## config.mk

```make
export PLATFORM = ihp-sg13g2
export DESIGN_NAME = clkdiv_cfg_ctrl
export DESIGN_NICKNAME = d
export VERILOG_FILES = /design/src/rtl/clkdiv_cfg_ctrl.sv
export SDC_FILE = /design/constraint.sdc
export NUM_CORES = 1
export LEC_CHECK = 0
export BUFFER_PORTS_ARGS = -buffer_cell sg13g2_buf_2
export CAP_MARGIN = 30
export CORE_MARGIN = 24
export CORE_UTILIZATION = 55
export DETAILED_ROUTE_END_ITERATION = 16
export PLACE_DENSITY = 0.86
export SLEW_MARGIN = 20
export SYNTH_ARGS = -nofsm -noshare
export SYNTH_HDL_FRONTEND = slang
export SYNTH_SLANG_ARGS = --single-unit
```

## constraint.sdc

```tcl
create_clock -name i_ref_clk -period 1.1 [get_ports i_ref_clk]
set_input_delay 0.055 -clock i_ref_clk [delete_from_list [all_inputs] [get_ports i_ref_clk]]
set_output_delay 0.055 -clock i_ref_clk [all_outputs]
set_load 0.01 [all_outputs]
```

## src/rtl/clkdiv_cfg_ctrl.sv

```systemverilog
// Glitch-free run-time ratio/enable sequencer for the integer clock divider.
// Gates the divider on a divided-clock falling edge, loads the new ratio, then re-enables it.
module clkdiv_cfg_ctrl #(
  parameter int DIVIDED_RATIO_WIDTH = 4,
  parameter int DEFAULT_RATIO       = 1,
  parameter int GUARD_CYCLES        = 2,
  parameter int TIMEOUT_CYCLES      = 32
) (
  input  logic                           i_ref_clk,
  input  logic                           i_rst_n,
  input  logic                           i_cfg_valid,
  output logic                           o_cfg_ready,
  input  logic [DIVIDED_RATIO_WIDTH-1:0] i_cfg_ratio,
  input  logic                           i_cfg_en,
  input  logic                           i_div_clk,
  output logic                           o_clk_en,
  output logic [DIVIDED_RATIO_WIDTH-1:0] o_div_ratio,
  output logic                           o_busy,
  output logic                           o_done,
  output logic                           o_err,
  output logic                           o_timeout
);

  localparam int W  = DIVIDED_RATIO_WIDTH;
  localparam int WW = $clog2(TIMEOUT_CYCLES + 1);
  localparam int GW = 4;

  localparam logic [W-1:0]  RATIO_RST = W'(DEFAULT_RATIO);
  localparam logic [W-1:0]  RATIO_ONE = W'(1);
  localparam logic [WW-1:0] WAIT_LAST = WW'(TIMEOUT_CYCLES - 1);
  localparam logic [GW-1:0] GATE_LAST = GW'(GUARD_CYCLES - 1);

  typedef enum logic [2:0] {
    IDLE,
    WAIT_EDGE,
    GATE,
    LOAD,
    ENABLE
  } state_t;

  state_t          state, state_d;
  logic            div_clk_q;
  logic [WW-1:0]   wait_cnt, wait_cnt_d;
  logic [GW-1:0]   gate_cnt, gate_cnt_d;
  logic [W-1:0]    cap_ratio, cap_ratio_d;
  logic            cap_en, cap_en_d;
  logic            clk_en_d, done_d, err_d, timeout_d;
  logic [W-1:0]    ratio_d;
  logic            accept, fall;

  assign accept = i_cfg_valid & o_cfg_ready;
  assign fall   = div_clk_q & ~i_div_clk;

  always_comb begin
    state_d     = state;
    wait_cnt_d  = wait_cnt;
    gate_cnt_d  = gate_cnt;
    cap_ratio_d = cap_ratio;
    cap_en_d    = cap_en;
    clk_en_d    = o_clk_en;
    ratio_d     = o_div_ratio;
    done_d      = 1'b0;
    err_d       = 1'b0;
    timeout_d   = o_timeout;
    case (state)
      IDLE: begin
        wait_cnt_d = '0;
        gate_cnt_d = '0;
        if (accept) begin
          if (i_cfg_ratio == '0) begin
            err_d = 1'b1;
          end else begin
            timeout_d   = 1'b0;
            cap_ratio_d = i_cfg_ratio;
            cap_en_d    = i_cfg_en;
            // At ratio 1 the divider output is combinational, so there is no edge to wait for.
            if (!o_clk_en)                     state_d = LOAD;
            else if (o_div_ratio == RATIO_ONE) state_d = GATE;
            else                               state_d = WAIT_EDGE;
          end
        end
      end
      WAIT_EDGE: begin
        wait_cnt_d = wait_cnt + 1'b1;
        if (fall) begin
          clk_en_d = 1'b0;
          state_d  = GATE;
        end else if (wait_cnt == WAIT_LAST) begin
          clk_en_d  = 1'b0;
          timeout_d = 1'b1;
          state_d   = GATE;
        end
      end
      GATE: begin
        // Guard cycles count only once the enable is actually low (bypass entry drops it here).
        if (o_clk_en)                   clk_en_d   = 1'b0;
        else if (gate_cnt == GATE_LAST) state_d    = LOAD;
        else                            gate_cnt_d = gate_cnt + 1'b1;
      end
      LOAD: begin
        ratio_d = cap_ratio;
        state_d = ENABLE;
      end
      ENABLE: begin
        clk_en_d = cap_en;
        done_d   = 1'b1;
        state_d  = IDLE;
      end
      default: state_d = IDLE;
    endcase
  end

  always_ff @(posedge i_ref_clk or negedge i_rst_n) begin
    if (!i_rst_n) begin
      state       <= IDLE;
      div_clk_q   <= 1'b0;
      wait_cnt    <= '0;
      gate_cnt    <= '0;
      cap_ratio   <= RATIO_RST;
      cap_en      <= 1'b0;
      o_cfg_ready <= 1'b1;
      o_clk_en    <= 1'b0;
      o_div_ratio <= RATIO_RST;
      o_busy      <= 1'b0;
      o_done      <= 1'b0;
      o_err       <= 1'b0;
      o_timeout   <= 1'b0;
    end else begin
      state       <= state_d;
      div_clk_q   <= i_div_clk;
      wait_cnt    <= wait_cnt_d;
      gate_cnt    <= gate_cnt_d;
      cap_ratio   <= cap_ratio_d;
      cap_en      <= cap_en_d;
      o_cfg_ready <= (state_d == IDLE);
      o_clk_en    <= clk_en_d;
      o_div_ratio <= ratio_d;
      o_busy      <= (state_d != IDLE);
      o_done      <= done_d;
      o_err       <= err_d;
      o_timeout   <= timeout_d;
    end
  end

endmodule

```

==> results of run 1 <==
==> synthesized netlist by cell type (all sizes together) <==
cell / count / area [sq um]
o21ai: 15 / 136
dfrbpq: 29 / 1420
buf: 4 / 78.0
xor2: 2 / 29.0
nand2b: 7 / 63.5
nor4: 1 / 10.9
a21o: 1 / 12.7
inv: 13 / 72.6
a221oi: 2 / 29.0
nand2: 11 / 83.5
or2: 2 / 18.1
nor3: 4 / 36.3
or4: 1 / 14.5
nor2b: 1 / 9.07
and2: 4 / 36.3
nand3: 8 / 72.6
nor2: 13 / 109
nand4: 4 / 43.5
a21oi: 7 / 63.5
and4: 1 / 14.5
mux2: 7 / 127
a22oi: 3 / 32.5
==> repair_timing <==
action,in CTS,in global routing
gates resized for setup,0,0
endpoints found under the hold margin,2,1
endpoints found under the setup margin,0,0
hold buffers,2,1
==> tightest hold or removal path, cell delays in order <==
cell and delay, ps:
sg13g2_buf_2 70, sg13g2_inv_1 30, sg13g2_o21ai_1 60
==> worst max path at each step <==
stage          cells after the start            from          end
3_3_place_gp                       5        state[2]     state[0]
4_1_cts                            6  i_cfg_ratio[0]       cap_en
3_5_place_dp                       5        state[1]  gate_cnt[1]
5_1_grt                            5        state[2]     state[0]
2_1_floorplan                      5        state[0]       cap_en
6_report                           6  i_cfg_ratio[0]       cap_en
==> cell type report <==
cell class / count / area (sq um) / share of cell area, %
inverters: 13 / 72.6 / 2.58
multi-input cells: 94 / 942 / 33.4
flip-flops and latches: 29 / 1420 / 50.4
repair buffers: 31 / 285 / 10.1
clock buffers: 9 / 81.6 / 2.90
clock inverters: 3 / 16.3 / 0.580
==> metrics by stage <==
step	area, sq um	power (W)
floorplan	2510	0.00268
global placement	2670	0.00286
detailed placement	2670	0.00294
CTS	2800	0.00335
global route	2820	0.00353
finish	2820	0.00334
==> kinds of logic (layout without fill, tap and decap cells) <==
kind of cell              after synthesis  in the layout
AOI/OAI and AO/OA                      28             28
xor gates and xnor gates                2              2
buffers and inverters                  17             56
DFF                                    29             29
muxes                                   7              7
and+or+nand+nor                        57             57
==> report_power, final <==
| part | total [W] | switching (W) | internal, W |
|---|---|---|---|
| combinational | 0.000864 | 0.000493 | 0.000371 |
| clock | 0.000410 | 0.000241 | 0.000168 |
| sequential | 0.00207 | 0.000188 | 0.00188 |
==> sequential cells by signal (all words and copies together), names as in the netlist <==
| name | flops |
|---|---|
| wait_cnt | 6 |
| cap_ratio | 4 |
| gate_cnt | 4 |
| o_div_ratio | 4 |
| state | 3 |
| cap_en | 1 |
| div_clk_q | 1 |
| o_busy | 1 |
| o_cfg_ready | 1 |
| o_clk_en | 1 |
| o_done | 1 |
| o_err | 1 |
| o_timeout | 1 |
==> routing by layer <==
layer	part of all wire [%]	GRT usage [%]
Metal5	0.47	0
Metal2	50	13.6
Metal4	8.0	0.376
Metal3	41	7.21
==> results list, run 1 <==
- In this run, placement finished with an instance count of ~160.
- The tree built by TritonCTS fans out to 29 sinks.
* Type of destination of the critical path: flip-flop
- Setup violations remaining at the end of the flow were counted as 0.
- Once the clock tree was built, the setup fixing pass inserted 0 buffers.
* Highest-count cells in the layout ignoring fill and taps: sg13g2_dfrbpq_1, sg13g2_buf_2, sg13g2_inv_1, sg13g2_o21ai_1
- Final-layout fill cell count: approximately 230
* Warnings, synthesis: 1
* Global-route total usage across every layer: under 10%
- Once layout is complete, the cells apart from fillers number 179.
* Via count of the first global-routing pass: 1133
- Entering global routing, the biggest net connects 9 pins.
* Synthesized Nets: around 150
* Metal2 Routed Length: around 2400 um
* Bufs on Longest Clock Path: 2
* Ratio of final minimum period to clock period: 95.4%
- Measured along the x axis, the die boundary spans between 100 and 150 um.
- The worst register-to-register path begins at state[2].
* Routed length on Metal4: between 300 and 400 um
* Startpoint of the worst hold path: i_cfg_ratio[2]
- Reg-to-Reg End: state[0]
- The worst setup path is launched from an input pin.
* Total via count in the routed design: about 1200
- By area, the combinational part of the netlist is dominated by simple AND/OR/NAND/NOR gates.
- Critical Path Slowest Stage Cell: sg13g2_dlygate4sd3_1
- The synthesized netlist devotes between 1 and 1.5% of its cell area to XOR and XNOR gates.
- Metal3 Routed Length: around 2000 um
- Summed instance area of the synthesized netlist: around 0.0025 sq mm
- The count of final hold-check violations is 0.
* Total negative slack: 0 ps
- H-tree lvl count: 3
- Die height: ~120 um
* Post-synthesis sequential area ratio: a little under three fifths
- HPWL reported at the end of detailed placement: roughly 3600 um
* Layout Area Growth over Synthesis: 12.1%
* Count of unique library cells instantiated by Yosys: 27
* Buf/Inv on CP: 3
- At the end of routability-driven placement, the weighted congestion stood at roughly 0.48.
- Across the run, the number of max-cap violations was 0.
- The portion of synthesized area spent on multiplexers is under 10%.
- Counting I/O delays and the setup requirement, the final critical path takes ~1000 ps.
* Detail Route Antenna Nets: 0
- Along the worst path, the maximum fanout reaches 5.
- Initial standard-cell utilization of the core: between 50% and 60%
* Pre-CTS worst setup slack: approximately 130 ps
- TritonCTS built the clock tree.
- Setup Crit Path Kind: input pin to flip-flop
* Port Buffers: 18
- Classification of the worst-slack hold path: input pin to flip-flop
- The number of clock buffers added by TritonCTS is 9.
* Placeable core area: ~0.0043 sq mm
- Along the worst hold path, the cell count comes to 3.
- Worst-Margin Slew: about 230 ps
- The worst-case IR drop observed on VDD is between 5 and 6 mV.
- Total congestion overflow after global routing: 0
- The first TritonRoute pass finished after 4 iterations.
- Total DRC errors in the routed layout: 0
- Compound-Gate Fraction of Synth Area: 10.9%
- The tree is rooted in a sg13g2_buf_2.
- Reported leakage power: between 100 and 150 nW
- Final core utilization: between 60% and 70%
* Clock edge transition at the registers on the reported setup and hold paths: roughly 60 ps
- After synthesis the netlist holds a flip-flop and latch count of 29.
- In the final layout, the share of cells above drive strength 1 is 18.4%.
- Final slew viol count: 0
* Run status: finished, final reports clean
- Derived from the worst setup path, the maximum achievable clock frequency is about 950 MHz.
* Share of synthesized cell area in and, or, nand and nor gates: around a fifth
* Critical path required time: 1210 ps
- Worst path setup slack after routing: between 50 and 60 ps
- Rel. slew slack: just over 90%
- Cell Rows: 17
* First DRT Iteration DRCs: just over 100
* Power density of the placed cells: between 1000 and 1500 mW/mm^2
- For flop-to-flop paths, the worst setup slack is approximately 90 ps.
- Pins over their fanout limit: 0
- The number of antenna violations at the first check in global routing was 0.
- At the worst endpoint, the arrival time is 1160 ps.
- The routed design has 4720 um of wire.
- List of cells traversed by the critical path: dlygate4sd3_1, buf_2, or4_1, nand4_1, buf_1, mux2_1
- During I/O placement, the number of pins put on the boundary was 19.
- The final layout contains between 150 and 200 nets.
- The first global-routing pass estimated about 7400 um of wire.
* Ratio of routed vias to standard cells: ~6.7
- Most frequent standard cell in the layout excluding fill and tap cells: sg13g2_dfrbpq_1
- Cell count after synthesis: 140
* Avg Synthesized Cell Area: between 15 and 20 sq um
- Tap Cells: 0
- Overall die area: between 0.01 and 0.015 sq mm
- Final routed wire length divided by cell count: roughly 26 um
* Ant. Diodes: 0
- Hold path endpoint: cap_ratio[2]
* Setup repair after global routing missed its margin: false
- For this run, the slowest stage of the critical path takes roughly 360 ps.
- The number of cells on the worst reg-to-reg path is 5.
- For the final database, setup skew stands at roughly 13 ps.
* Skew-Pair Late Insertion Delay: about 230 ps
- In this design, the largest share of critical-path delay is due to buffers and inverters.
- Worst hold slack across all endpoints: about 22 ps
No activity file was read; power rests on OpenSTA's default activity.
==> run 2: changes to the inputs <==
- CTS_BUF_LIST: default -> sg13g2_buf_8
==> results list, run 2 (synthesized netlist as in run 1, its figures left out) <==
- The count of port buffers added during placement came to 18 (unchanged).
- The number of tap cells added at floorplan was 0 (unchanged).
- The worst-case headroom to the max-slew limit is 91.0% (about the same).
- The shortest period the worst path allows came to 998 ps (-51.2 ps).
- The peak fanout along the critical path is 8 (+3).
- The critical path ends at gate_cnt[1].
* Post-layout nets: 185 (-1.1%)
* Clock edge transition at the registers on the reported setup and hold paths: 30 ps (-30 ps)
* Fmax: 1000 MHz (+5.1%)
- Wire length of the first global-routing pass: 7390 um (-0.58%)
* Die height: 116 um (unchanged)
* Area taken by multi-input logic gates: 942 sq um (unchanged)
* First drt pass iteration count: 4 (unchanged)
- Initial antenna violation count: 0 (unchanged)
- Setup repair after global routing left no endpoint under its margin.
- The fraction of layout instances using a drive strength above 1 came to 18.6% (+0.21 points).
- The number of placed I/O pins came to 19 (unchanged).
- Cell Rows: 17 (unchanged)
- The final design instance area without fill came to 0.00292 sq mm (+3.5%).
- TritonCTS built the clock tree.
- Storage cell area: 0.00142 sq mm (unchanged)
- The count of final hold-check violations is 0 (unchanged).
* Global-route total usage across every layer: 5.08% (-0.0074 points)
- Overall die area: 0.0134 sq mm (unchanged)
* Data arrival time of the worst path: 1040 ps (-120 ps)
* Final routed wire length divided by cell count: 26.2 um (-0.46%)
- The starting utilization of the core area is 58.2% (unchanged).
- Ant. Diodes: 0 (unchanged)
* Reg-to-Reg End: gate_cnt[1]
- The number of max-fanout violations in the final report is 0 (unchanged).
- The critical path is of the flip-flop to flip-flop type.
- Number of flip-flops under the largest register name: 6 (unchanged)
- Setup slack on the worst flop-to-flop path: 100 ps (about the same)
* Skew-Pair Late Insertion Delay: 170 ps (-60 ps)
* Startpoint type of the worst setup path: flip-flop
* Total DRC errors in the routed layout: 0 (unchanged)
* Most frequent standard cell in the layout excluding fill and tap cells: sg13g2_dfrbpq_1
- The actual transition at the worst max-transition pin is 226 ps (-2.15 ps).
* Critical path required time: 1150 ps (-60 ps)
* Die boundary width: 116 um (unchanged)
- Final-layout fill cell count: 218 (-3.5%)
* Highest-count cells in the layout ignoring fill and taps: sg13g2_dfrbpq_1, sg13g2_buf_2, sg13g2_inv_1, sg13g2_o21ai_1
* Startpoint of the worst register-to-register path: state[1]
- STA classifies the critical path endpoint as a flip-flop.
* Largest net degree at the start of global routing: 9 (unchanged)
- The path class of the tightest hold or removal check is input pin to flip-flop.
- The total CTS buffers was 9 (unchanged).
- The buffer levels on the longest clock path is 2 (unchanged).
- Worst vdd rail ir drop: 6.19 mV (+22%)
- The aggregate negative setup slack came to 0 ps (unchanged).
* HPWL reported at the end of detailed placement: 3560 um (unchanged)
- Placeable core area: 0.00432 sq mm (unchanged)
- Standard cell area after detailed placement: 0.00267 sq mm (unchanged)
* Power density of the placed cells: 1320 mW/mm^2 (+11%)
- Final slew viol count: 0 (unchanged)
* Ratio of final minimum period to clock period: 90.7% (-4.7 points)
* Layout Area Growth over Synthesis: 16.0%
- CTS root buffer: sg13g2_buf_8
- Total Routed Length: 4640 um (-1.6%)
- Total via count in the routed design: 1162 (-3.3%)
* CTS Sinks: 29 (unchanged)
- Cells on worst reg2reg path: 5 (unchanged)
- Critical Path Start: state[1]
- Detail Route Antenna Nets: 0 (unchanged)
* First DRT Iteration DRCs: 110 (+7.8%)
- The cell leakage power was 105 nW (-1.3%).
- The count of H-tree levels built during CTS came to 3 (unchanged).
* Number of setup violations in the final report: 0 (unchanged)
* Total congestion overflow after global routing: 0 (unchanged)
- The setup clock skew after layout came to 3.81 ps (-8.75 ps).
* Final Wtd Congestion: 0.485 (unchanged)
- The number of global-route vias before repair is 1129 (-0.35%).
- Run status: finished, final reports clean
- Ratio of routed vias to standard cells: 6.56 (-2.2%)
* Largest register by flop count: wait_cnt
- The number of max-capacitance violations reported was 0 (unchanged).
==> run 2: power breakdown <==
group          switching (W)  internal (W)
Combinational       0.000493      0.000367
Clock               0.000305      0.000606
Sequential          0.000191       0.00189
==> run 2: final cells by class <==
class,instances,share of cell area [%]
clock inverter,3,0.560
inverter,13,2.49
clock buffer,9,7.28
timing repair buffer,29,8.65
sequential,29,48.7
multi-input combinational,94,32.3
==> run 2: per-layer routing <==
layer   GRT usage [%]  vias to the layer above  wire, um
Metal1              -                      581         -
Metal2           13.6                      518      2420
Metal3           7.18                       61      1930
Metal4          0.376                        2       279
Metal5              0                        -         6
==> run 2: timing repair <==
| action | in CTS | in global routing |
|---|---|---|
| setup buffers | 0 | 0 |
| hold buffers | 1 | 0 |
| setup endpoints to repair | 0 | 0 |
| gates resized for setup | 0 | 0 |
| hold endpoints to repair | 1 | 0 |
==> run 2: per-stage QoR <==
stage	setup WS, ps	utilization, %	instances	hold slack (ps)	total power (W)
2_1_floorplan	277	-	140	87.2	0.00268
3_3_place_gp	147	61.8	164	154	0.00286
3_5_place_dp	132	61.8	164	153	0.00294
4_1_cts	107	67.5	177	27.7	0.00387
5_1_grt	46.8	67.5	177	28.5	0.00406
6_report	102	67.5	177	35.9	0.00385
==> run 2: worst min path at each step <==
stage                        start           end  slack, ps  depth (start not counted)
floorplan                i_div_clk     div_clk_q         90                          0
global placement         i_div_clk     div_clk_q        150                          1
detailed placement       i_div_clk     div_clk_q        150                          1
CTS                 i_cfg_ratio[0]  cap_ratio[0]         30                          2
global route        i_cfg_ratio[0]  cap_ratio[0]         30                          2
finish              i_cfg_ratio[0]  cap_ratio[0]         40                          2
==> run 2: worst max-delay path, cell delays in order (launching register included) <==
cell and delay (ps):
sg13g2_dfrbpq_1 260, sg13g2_buf_1 140, sg13g2_nor2b_1 170, sg13g2_nand2_1 80, sg13g2_nor3_1 130, sg13g2_nand2b_1 90
==> run 3: changes to the inputs <==
--- a/config.mk
+++ b/config.mk
@@ -7,3 +7,3 @@
 export LEC_CHECK = 0
-export BUFFER_PORTS_ARGS = -buffer_cell sg13g2_buf_2
+export BUFFER_PORTS_ARGS = -buffer_cell sg13g2_buf_4
 export CAP_MARGIN = 30
==> constraint.sdc (replaced) <==
create_clock -name i_ref_clk -period 1.1 [get_ports i_ref_clk]
set_input_delay 0.11 -clock i_ref_clk [delete_from_list [all_inputs] [get_ports i_ref_clk]]
set_output_delay 0.11 -clock i_ref_clk [all_outputs]
set_load 0.01 [all_outputs]
==> results list, run 3 (synthesized netlist as in run 1, its figures left out) <==
* First drt pass iteration count: 4 (unchanged)
- The critical path is of the flip-flop to flip-flop type.
- The worst-case hold slack is 35.7 ps (-0.195 ps).
* Port Buffers: 18 (unchanged)
- On the critical path, the stage with the largest delay is an instance of sg13g2_dfrbpq_1.
* Number of setup buffers added after CTS: 0 (unchanged)
- The number of hold buffers added after CTS was 0 (-1).
- The worst setup path is captured at a flip-flop.
* Storage cell area: 0.00142 sq mm (unchanged)
- Data arrival time of the worst path: 1020 ps (-20 ps)
- The number of cell rows is 17 (unchanged).
* Skew-Pair Late Insertion Delay: 170 ps (about the same)
- The top cell types in the final layout, fill and taps aside, are sg13g2_dfrbpq_1, sg13g2_buf_4, sg13g2_inv_1, sg13g2_o21ai_1, sg13g2_nand2_1.
* Total Routed Length: 4380 um (-5.7%)
- The final design instance area without fill came to 0.00298 sq mm (+2.1%).
* Pins over their fanout limit: 0 (unchanged)
* Post-layout nets: 181 (-2.2%)
- Rel. slew slack: 89.9% (-1.1 points)
- Global-route total usage across every layer: 4.82% (-0.26 points)
- Die boundary width: 116 um (unchanged)
- Setup repair after global routing left no endpoint under its margin.
- The post-DP HPWL came to 3340 um (-6.1%).
* Placeable core area: 0.00432 sq mm (unchanged)
- The via total after detailed routing is 1116 (-4.0%).
- H-tree lvl count: 3 (unchanged)
* Final Wtd Congestion: 0.494 (+1.9%)
* Total negative slack: 0 ps (unchanged)
* Number of setup violations in the final report: 0 (unchanged)
- Ratio of routed vias to standard cells: 6.45 (-1.7%)
* Largest net degree at the start of global routing: 9 (unchanged)
- The footprint of the multi-input gates was 942 sq um (unchanged).
- The cell leakage power was 105 nW (-0.56%).
- The floorplan die area was 0.0134 sq mm (unchanged).
* Detail Route Antenna Nets: 0 (unchanged)
- The total buffers and inverters traversed by the critical path is 1 (unchanged).
* Wire length of the first global-routing pass: 7060 um (-4.6%)
- The total CTS buffers is 9 (unchanged).
* Standard cell area after detailed placement: 0.00275 sq mm (+2.9%)
* Worst vdd rail ir drop: 10.2 mV (+65%)
* Top fanout value on the critical path: 8 (unchanged)
- Total DRC errors in the routed layout: 0 (unchanged)
* Total congestion overflow after global routing: 0 (unchanged)
- The final core utilization was 68.9% (+1.4 points).
* Final slew viol count: 0 (unchanged)
* Number of flip-flops under the largest register name: 6 (unchanged)
- Global-route layer with the greatest usage: Metal2
- The clock-pin slew on the worst setup and hold paths is 20 ps (about the same).
* Final worst clock skew: 2.09 ps (-1.72 ps)
* Fmax: 1030 MHz (+2.7%)
- The final clock period utilization by the worst path came to 88.3% (-2.4 points).
* Global-route track usage on Metal3: 7.42% (+0.24 points)
- The critical path required time is 1140 ps (about the same).
- CTS tree: done
- CTS Sinks: 29 (unchanged)
- Die height: 116 um (unchanged)
- The starting utilization of the core area is 58.2% (unchanged).
* Power density of the placed cells: 1300 mW/mm^2 (-1.7%)
* Metal2 capacity usage during global routing: 12.3% (-1.3 points)
- The root buffer cell chosen for the clock tree is sg13g2_buf_8.
- Most frequent standard cell in the layout excluding fill and tap cells: sg13g2_dfrbpq_1
* Final-layout fill cell count: 202 (-7.3%)
* List of cells traversed by the critical path: nor2_1, nand4_1, buf_1, a21o_1, nand3_1
- Final routed wire length divided by cell count: 25.3 um (-3.6%)
* Startpoint type of the worst setup path: flip-flop
* CTS-repair resized insts: 0 (unchanged)
- First DRT Iteration DRCs: 73 (-34%)
* Layout Area Growth over Synthesis: 18.4%
- Metal4 Usage GRT: 0.137% (-0.24 points)
- The run finished with clean final reports.
- Slowest Stage Delay on Critical Path: 250 ps (about the same)
- The shortest period the worst path allows was 972 ps (-26.0 ps).
- IO Count: 19 (unchanged)
- The fraction of layout instances using a drive strength above 1 is 19.1% (+0.43 points).
* Bufs on Longest Clock Path: 2 (unchanged)
- Tap Cells: 0 (unchanged)
- Via count of the first global-routing pass: 1106 (-2.0%)
- Worst-Margin Slew: 254 ps (+28.0 ps)
- The number of max-capacitance violations reported was 0 (unchanged).
- Initial antenna violation count: 0 (unchanged)
- Ant. Diodes: 0 (unchanged)
- Counting flops per register, the top entry is wait_cnt.
- Family of cells with the greatest summed delay on the critical path: simple AND/OR/NAND/NOR gates
- The count of final hold-check violations was 0 (unchanged).
- Classification of the worst-slack hold path: input pin to flip-flop
==> run 3: changes by cell type in the layout (fill, tap and decap cells not counted) <==
cell,delta
sg13g2_buf_2,-18
sg13g2_buf_4,+18
sg13g2_buf_1,-3
sg13g2_dlygate4sd3_1,-1
==> run 3: layout make-up <==
type,count,share of cell area (%)
Inverter,13,2.44
Timing Repair Buffer,25,10.5
Clock inverter,3,0.549
Sequential cell,29,47.7
Multi-Input combinational cell,94,31.6
Clock buffer,9,7.13
==> run 3: routing by layer <==
metal	wire [um]	vias up	share of wire, %
Metal5	0	-	0
Metal4	214	0	4.9
Metal3	1980	39	45
Metal2	2190	505	50
Metal1	-	572	-
==> run 3: final timing paths <==
check / cells after the start / to / slack, ps / from
min reg2reg: 2 / cap_ratio[0] / 290 / cap_ratio[0]
max reg2reg: 5 / state[0] / 130 / state[2]
max: 5 / state[0] / 130 / state[2]
max in group asynchronous: 2 / o_div_ratio[0] / 640 / i_rst_n
min: 1 / div_clk_q / 40 / i_div_clk
min in group asynchronous: 1 / o_timeout / 150 / i_rst_n
==> run 3: per-stage QoR <==
step           total power [W]  instances  worst slack [ps]
2_1_floorplan          0.00268        140               277
4_1_cts                0.00389        173               126
3_3_place_gp           0.00291        161               123
6_report               0.00387        173               128
3_5_place_dp           0.00297        161               137
5_1_grt                0.00406        173              31.3
==> run 3: where the power goes <==
| group | internal, W | switching [W] | total, W |
|---|---|---|---|
| Combinational | 0.000408 | 0.000477 | 0.000886 |
| Clock | 0.000606 | 0.000299 | 0.000905 |
| Sequential | 0.00189 | 0.000184 | 0.00208 |
| Total | 0.00291 | 0.000961 | 0.00387 |
